File: config.mk
export PLATFORM = asap7
export DESIGN_NAME = lanzones_regfile_flat
export DESIGN_NICKNAME = d
export VERILOG_FILES = /design/src/rtl/lanzones_regfile_if.sv /design/src/rtl/lanzones_regfile.sv /design/src/flat_wrapper.sv
export SDC_FILE = /design/constraint.sdc
export NUM_CORES = 2
export LEC_CHECK = 0
export ABC_AREA = 0
export ABC_CLOCK_PERIOD_IN_PS = 4200
export BUFFER_PORTS_ARGS = -buffer_cell BUFx3_ASAP7_75t_R
export CAP_MARGIN = 15
export CORE_MARGIN = 1
export CORE_UTILIZATION = 60
export CORNER = BC
export DETAILED_ROUTE_END_ITERATION = 16
export GPL_TIMING_DRIVEN = 0
export PLACE_DENSITY = 0.79
export SLEW_MARGIN = 10
export SYNTH_ARGS = -nofsm -noshare
export SYNTH_HDL_FRONTEND = slang
export SYNTH_SLANG_ARGS = --single-unit
File: constraint.sdc
# times in ps, capacitances in fF
create_clock -name clk -period 4200 [get_ports clk]
set_input_delay 420 -clock clk [delete_from_list [all_inputs] [get_ports clk]]
set_output_delay 420 -clock clk [all_outputs]
set_load 2 [all_outputs]
File: src/rtl/lanzones_regfile_if.sv
// Decode/writeback/issue bus of the lanzones register file.
// The master side is the pipeline; the slave side is the register file.
interface lanzones_regfile_if #(
  parameter int XLEN  = 32,
  parameter int NREGS = 32,
  parameter int NRD   = 2
);
  localparam int AW = $clog2(NREGS);

  logic [NRD*AW-1:0]   rd_addr;
  logic [NRD*XLEN-1:0] rd_data;
  logic [NRD-1:0]      rd_busy;
  logic                wr_en;
  logic [AW-1:0]       wr_addr;
  logic [XLEN-1:0]     wr_data;
  logic                iss_en;
  logic [AW-1:0]       iss_addr;
  logic                iss_rdy;
  logic                flush;

  modport master (
    output rd_addr, wr_en, wr_addr, wr_data, iss_en, iss_addr, flush,
    input  rd_data, rd_busy, iss_rdy
  );

  modport slave (
    input  rd_addr, wr_en, wr_addr, wr_data, iss_en, iss_addr, flush,
    output rd_data, rd_busy, iss_rdy
  );
endinterface

File: src/rtl/lanzones_regfile.sv
// RV32 integer register file with a write-pending scoreboard gating issue.
// Define LANZONES_RF_BYPASS_EN to forward the writeback port onto the read ports.
module lanzones_regfile #(
  parameter int XLEN  = 32,
  parameter int NREGS = 32,
  parameter int NRD   = 2
) (
  input  logic                clk,
  input  logic                rst,
  lanzones_regfile_if.slave   bus
);
  localparam int AW = $clog2(NREGS);

  logic [XLEN-1:0]  regs_q [NREGS-1:1];
  logic [NREGS-1:1] busy_q;
  logic [NREGS-1:1] busy_d;
  logic [NREGS-1:0] busy_full;
  logic             wr_live;
  logic             iss_rdy;

  // x0 has no storage: bit 0 of the widened vector is tied low
  assign busy_full = {busy_q, 1'b0};
  assign wr_live   = bus.wr_en && (bus.wr_addr != '0);

  assign iss_rdy = !bus.flush &&
                   ((bus.iss_addr == '0) || !busy_full[bus.iss_addr] ||
                    (bus.wr_en && (bus.wr_addr == bus.iss_addr)));
  assign bus.iss_rdy = iss_rdy;

  always_comb begin
    busy_d = busy_q;
    if (bus.flush) begin
      busy_d = '0;
    end else begin
      if (wr_live) busy_d[bus.wr_addr] = 1'b0;
      if (bus.iss_en && iss_rdy && (bus.iss_addr != '0)) busy_d[bus.iss_addr] = 1'b1;
    end
  end

  always_ff @(posedge clk or posedge rst) begin
    if (rst) begin
      busy_q <= '0;
    end else begin
      busy_q <= busy_d;
    end
  end

  always_ff @(posedge clk or posedge rst) begin
    if (rst) begin
      for (int r = 1; r < NREGS; r++) regs_q[r] <= '0;
    end else if (wr_live) begin
      regs_q[bus.wr_addr] <= bus.wr_data;
    end
  end

  for (genvar i = 0; i < NRD; i++) begin : g_rd
    logic [AW-1:0]   ra;
    logic [XLEN-1:0] stored;
    logic            stored_busy;

    assign ra          = bus.rd_addr[i*AW +: AW];
    assign stored      = (ra == '0) ? '0 : regs_q[ra];
    assign stored_busy = busy_full[ra];

`ifdef LANZONES_RF_BYPASS_EN
    logic hit;
    assign hit = wr_live && (bus.wr_addr == ra);
    assign bus.rd_data[i*XLEN +: XLEN] = hit ? bus.wr_data : stored;
    assign bus.rd_busy[i]              = hit ? 1'b0 : stored_busy;
`else
    assign bus.rd_data[i*XLEN +: XLEN] = stored;
    assign bus.rd_busy[i]              = stored_busy;
`endif
  end
endmodule

File: src/flat_wrapper.sv
// flat-port wrapper written by rule: the top's interface ports become plain ports
module lanzones_regfile_flat 
#(
  parameter int XLEN  = 32,
  parameter int NREGS = 32,
  parameter int NRD   = 2
)
  (clk, rst, bus_rd_addr, bus_wr_en, bus_wr_addr, bus_wr_data, bus_iss_en, bus_iss_addr, bus_flush, bus_rd_data, bus_rd_busy, bus_iss_rdy);
  lanzones_regfile_if #(.XLEN(XLEN), .NREGS(NREGS), .NRD(NRD)) bus_i ();
  input  logic clk;
  input  logic rst;
  input wire logic [$bits(bus_i.rd_addr)-1:0] bus_rd_addr;
  input wire logic [$bits(bus_i.wr_en)-1:0] bus_wr_en;
  input wire logic [$bits(bus_i.wr_addr)-1:0] bus_wr_addr;
  input wire logic [$bits(bus_i.wr_data)-1:0] bus_wr_data;
  input wire logic [$bits(bus_i.iss_en)-1:0] bus_iss_en;
  input wire logic [$bits(bus_i.iss_addr)-1:0] bus_iss_addr;
  input wire logic [$bits(bus_i.flush)-1:0] bus_flush;
  output wire logic [$bits(bus_i.rd_data)-1:0] bus_rd_data;
  output wire logic [$bits(bus_i.rd_busy)-1:0] bus_rd_busy;
  output wire logic [$bits(bus_i.iss_rdy)-1:0] bus_iss_rdy;
  assign bus_i.rd_addr = bus_rd_addr;
  assign bus_i.wr_en = bus_wr_en;
  assign bus_i.wr_addr = bus_wr_addr;
  assign bus_i.wr_data = bus_wr_data;
  assign bus_i.iss_en = bus_iss_en;
  assign bus_i.iss_addr = bus_iss_addr;
  assign bus_i.flush = bus_flush;
  assign bus_rd_data = bus_i.rd_data;
  assign bus_rd_busy = bus_i.rd_busy;
  assign bus_iss_rdy = bus_i.iss_rdy;
  lanzones_regfile #(.XLEN(XLEN), .NREGS(NREGS), .NRD(NRD)) u_core (.clk(clk), .rst(rst), .bus(bus_i));
endmodule
[After elaboration in Yosys (flattened, before gate mapping)]
Index checks and enable logic that the tools add are counted.
Word-level totals
  word-level logic and storage cells: 81
  bits in registers: 1023
Cells by class
  mux-type cells: 23
  equality and inequality tests: 1
  bitwise logic cells: 3
  reduce and logical (&&, ||, !) cells: 16
  $lt $le $gt $ge: 6
Operators with widths (number)
  992-bit bitwise mux: 1
  32-bit binary-select mux with 5-bit select: 2
  32-bit demux with 5-bit select: 1
  32-bit two-way mux: 5
  31-bit two-way mux: 4
  31-bit bitwise AND: 1
  31-bit NOT: 1
  31-bit OR: 1
  5-bit by 6-bit < comparator with 1-bit output, second input constant: 4
  1-bit binary-select mux with 5-bit select: 3
  5-bit logical NOT: 3
  1-bit demux with 5-bit select: 2
  5-bit by 1-bit greater-or-equal comparator with 1-bit output, second input constant: 2
  5-bit nonzero test: 2
  1-bit logical AND: 7
  5-bit == test: 1
  1-bit two-way mux: 5
  1-bit logical NOT: 2
  1-bit logical OR: 2

[Logic depth before layout (Yosys ltp)]
  depth after elaboration: 11
  gate-level depth with buffers: 11

[Least setup slack after synthesis]
Ideal clock, no wire load.
  path kind: input port to output port
  from: input bus_rd_addr[0]
  to: output bus_rd_busy[0]
  required time: 3780.0 ps
  data arrival time: 610.2 ps
  slack: 3169.8 ps
  stages on the path: 10
  path buffers: 5
  cell sequence: BUFx2 > BUFx2 > BUFx2 > BUFx2 > OA211x2 > OA21x2 > AO21x1 > AO21x1 > OA21x2 > BUFx2
On the way
  longest elaborated chain between the ends: 2
RTL lines
  from (decl): RTL line flat_wrapper.sv:12  | input wire logic [$bits(bus_i.rd_addr)-1:0] bus_rd_addr;
  1-bit binary-select mux with 5-bit select: RTL line lanzones_regfile.sv:63  | assign stored_busy = busy_full[ra];
  1-bit two-way mux (not written as such): RTL line lanzones_regfile.sv:63
  to (decl): RTL line flat_wrapper.sv:20  | output wire logic [$bits(bus_i.rd_busy)-1:0] bus_rd_busy;
Every way passes these cells. The select of a mux whose other input is x is not followed.

[Final worst setup path]
  from: input bus_rd_addr[0]
  to: output bus_rd_data[18]
On the way
  longest elaborated chain between the ends: 3
  elaborated cells on any way between the ends: 4
  classes of those cells: mux: 3; reduce/logical: 1
RTL lines
  32-bit binary-select mux with 5-bit select: RTL line lanzones_regfile.sv:62  | assign stored = (ra == '0) ? '0 : regs_q[ra];
  32-bit two-way mux (not written as such): RTL line lanzones_regfile.sv:62
  32-bit two-way mux (*): RTL line lanzones_regfile.sv:62
  to (decl): RTL line flat_wrapper.sv:19  | output wire logic [$bits(bus_i.rd_data)-1:0] bus_rd_data;
Every way passes the cells marked *; elsewhere a longest branch is shown, timed or not. The select of a mux whose other input is x is not followed.

==> out/results.ini <==
[clocking]
cts_tree=built
root_buffer=BUFx8
cts_hold_buffers=0
htreeDepth=2
numCtsBuffers=55
clk_path_buf_depth=3
clk_latency_ps=87
cts_setup_buffers=0
cts-resized-gates=0
cts_sinks=1023
clk_pin_slew_ps=14

[route]
vias=85551
wl_mm=36.78
routed_via_density=9.301
antenna_left=0
drc_errors=0
dr.pass1.iters=5
drt_iter0_drc=2872
routedWlPerCell_um=3.999

[sta]
clock_skew_ps=8.071
relSlewSlack=0.6106
rsz0062_at_grt=no
worst_pin_slew_ps=124.6
final.setup.tns_ps=0
finalSetupViolCount=0
hold_violations=0
max_freq_mhz=866.0
finalCriticalPeriod_ps=1155
period_share=0.2749
slew_viol_final=0

[setup_path]
crit_fanout=10
path_cells=BUFx2 -> INVx2 -> BUFx2 -> BUFx2 -> BUFx2 -> AO21x1 -> AO21x1 -> OAI21x1 -> OA21x2 -> OA21x2 -> BUFx3
crit_type=primary input to output port
r2r_cells=7
crit_path_top_delay_cell=BUFx2
worst_setup_path_end_kind=output port
cp.arrival_ps=735
worst_path_most_repeated_cell=BUFx2
reg2reg_setup_slack_ps=3963
cp.depth=11
start_kind=primary input
reg2reg_from=u_core.busy_q[31]
path_delay_family=buffers and inverters
required_ps=3780
reg2reg_to=u_core.busy_q[13]
cp_slowest_stage_delay_ps=42
critical_path_buf_inv_count=6

[placement]
post-place-cells=9095
dpl-instance-area_mm2=0.001047
hpwl_mm=28.54
gp_congestion=0.7548
io_buffers=108

[final_layout]
synthToLayoutAreaGrowth_pct=9.828
layout.cells.non_filler=9198
layout.core_utilization=0.6658
finalNetCount=8838
final_common_cell=NAND2x1
final_cell_mix=NAND2x1 (1407), OA21x2 (1173), AO21x1 (1052)
antenna_cells=0
design_area_mm2=0.001070
drive_gt1_frac=0.3720

[global_route]
grt_pass1_vias=69569
grt_usage=0.2353
grt_pass1_wl_mm=49.10
grt_max_degree=56
grt_overflow_total=0

[logic_synthesis]
yosys.area.top_type=DFFASRHQNx1
syn_area_um2=974.5
yosysWarnings=1
syn_avg_cell_area_um2=0.1287
synth_seq_cells=1023
synth_cells=7571
synth.area.top_cells=DFFASRHQNx1 (40%), NAND2x1 (13%), OA21x2 (12%)
yosys.cell_types.count=30
yosysTopAreaCellShare=0.3979
yosysSeqAreaShare=0.3979

[floorplan]
initial_utilization=0.6062
num_io_pins=124
core_area_mm2=0.001608
fp.dieW_um=42.30
rows=148
die-area_mm2=0.001789
die_y_um=42.30

[outcome]
status=completed

[pwr]
power.leakage_uw=0.5958
peakVddDrop_mv=0.6419
power.density_mw_per_mm2=1140

[hold_path]
min_path_cells=2
hp-class=flop to flop
hold_end=u_core.regs_q[256]
hp-start=u_core.regs_q[256]

[run]
cap_violations=0

[Yosys cell counts]
| cell | number |
|---|---|
| BUFx6f | 2 |
| XNOR2x2 | 2 |
| AOI22x1 | 2 |
| OR2x2 | 1 |
| DFFASRHQNx1 | 1023 |
| AND3x1 | 92 |
| NOR3x2 | 1 |
| OAI21x1 | 64 |
| BUFx4f | 1 |
| NOR2x1 | 141 |
| AO33x2 | 3 |
| AO221x1 | 2 |
| TIEHIx1 | 1 |
| OA211x2 | 605 |
| INVx2 | 2 |
| BUFx2 | 759 |
| AND3x2 | 1 |
| AND2x2 | 471 |
| BUFx12f | 1 |
| AO32x1 | 29 |
| AND4x1 | 4 |
| AOI21x1 | 34 |
| AO221x2 | 1 |
| NAND2x1 | 1407 |
| INVx1 | 338 |
| AO21x1 | 1052 |
| OR5x1 | 6 |
| OA21x2 | 1173 |
| BUFx3 | 26 |
| OR3x1 | 327 |
[logic make-up after synthesis]
kind of cell | after synthesis | share of synthesized area
compound gates | 2965 | 0.3061
simple gates | 2451 | 0.2205
buf+inv | 1129 | 0.07509
xor+xnor | 2 | 0.0003291
other cells | 1 | 0.00004488
flops | 1023 | 0.3979
[per-layer routing]
layer | GRT usage | vias to the layer above | routed length [um]
M1 | - | 27115 | -
M6 | 0.008748 | 24 | 266
M5 | 0.08767 | 198 | 2324
M4 | 0.1741 | 1588 | 9099
M3 | 0.4275 | 11110 | 15890
M2 | 0.4793 | 45516 | 9114
M7 | 0.004116 | - | 83
[power by group]
| part | switching (uW) | internal (uW) |
|---|---|---|
| clock network | 142 | 145 |
| registers | 69.2 | 433 |
| logic | 200 | 230 |
| total | 411 | 808 |
[flip-flops by register name, indices dropped and copies added, names as in the netlist]
name / flops
u_core.busy_q: 31
u_core.regs_q: 992
[through the flow]
step	power [uW]	worst slack (ps)	hold slack, ps
detailed placement	926.2	3069	47.77
finish	1220	3045	48.35
floorplan	894.5	1799	46.91
global route	1235	3059	49.55
global placement	975.8	1079	47.93
CTS	1202	3070	48.36
[cell type report]
cell class                 count  area, um^2
multi-input combinational   5418       513.5
tie                         1023       44.75
clock buffer                  76       20.88
buffer                       789       58.28
sequential                  1023       387.8
clock inverter                27       2.522
inverter                     340       14.93
tap                          371       10.82
timing repair buffer         131       16.83
fill                        8835       537.3
[worst register-to-register path: cells and delay by family (launching register included)]
kind / cells / stage delay (ps)
flip-flops: 1 / 56
AND/OR/NAND/NOR: 3 / 64
AO/OA/AOI/OAI: 4 / 101
[worst max path at each step]
stage                               from           endpoint  slack, ps
final                     bus_rd_addr[0]    bus_rd_data[18]       3045
after CTS                 bus_rd_addr[0]    bus_rd_data[18]       3070
after detailed placement  bus_rd_addr[0]    bus_rd_data[18]       3069
after global routing      bus_rd_addr[0]    bus_rd_data[18]       3059
after floorplan                      rst  u_core.busy_q[10]       1799
after global placement               rst  u_core.regs_q[83]       1079
Note: power is estimated with default switching activity, not from simulation.
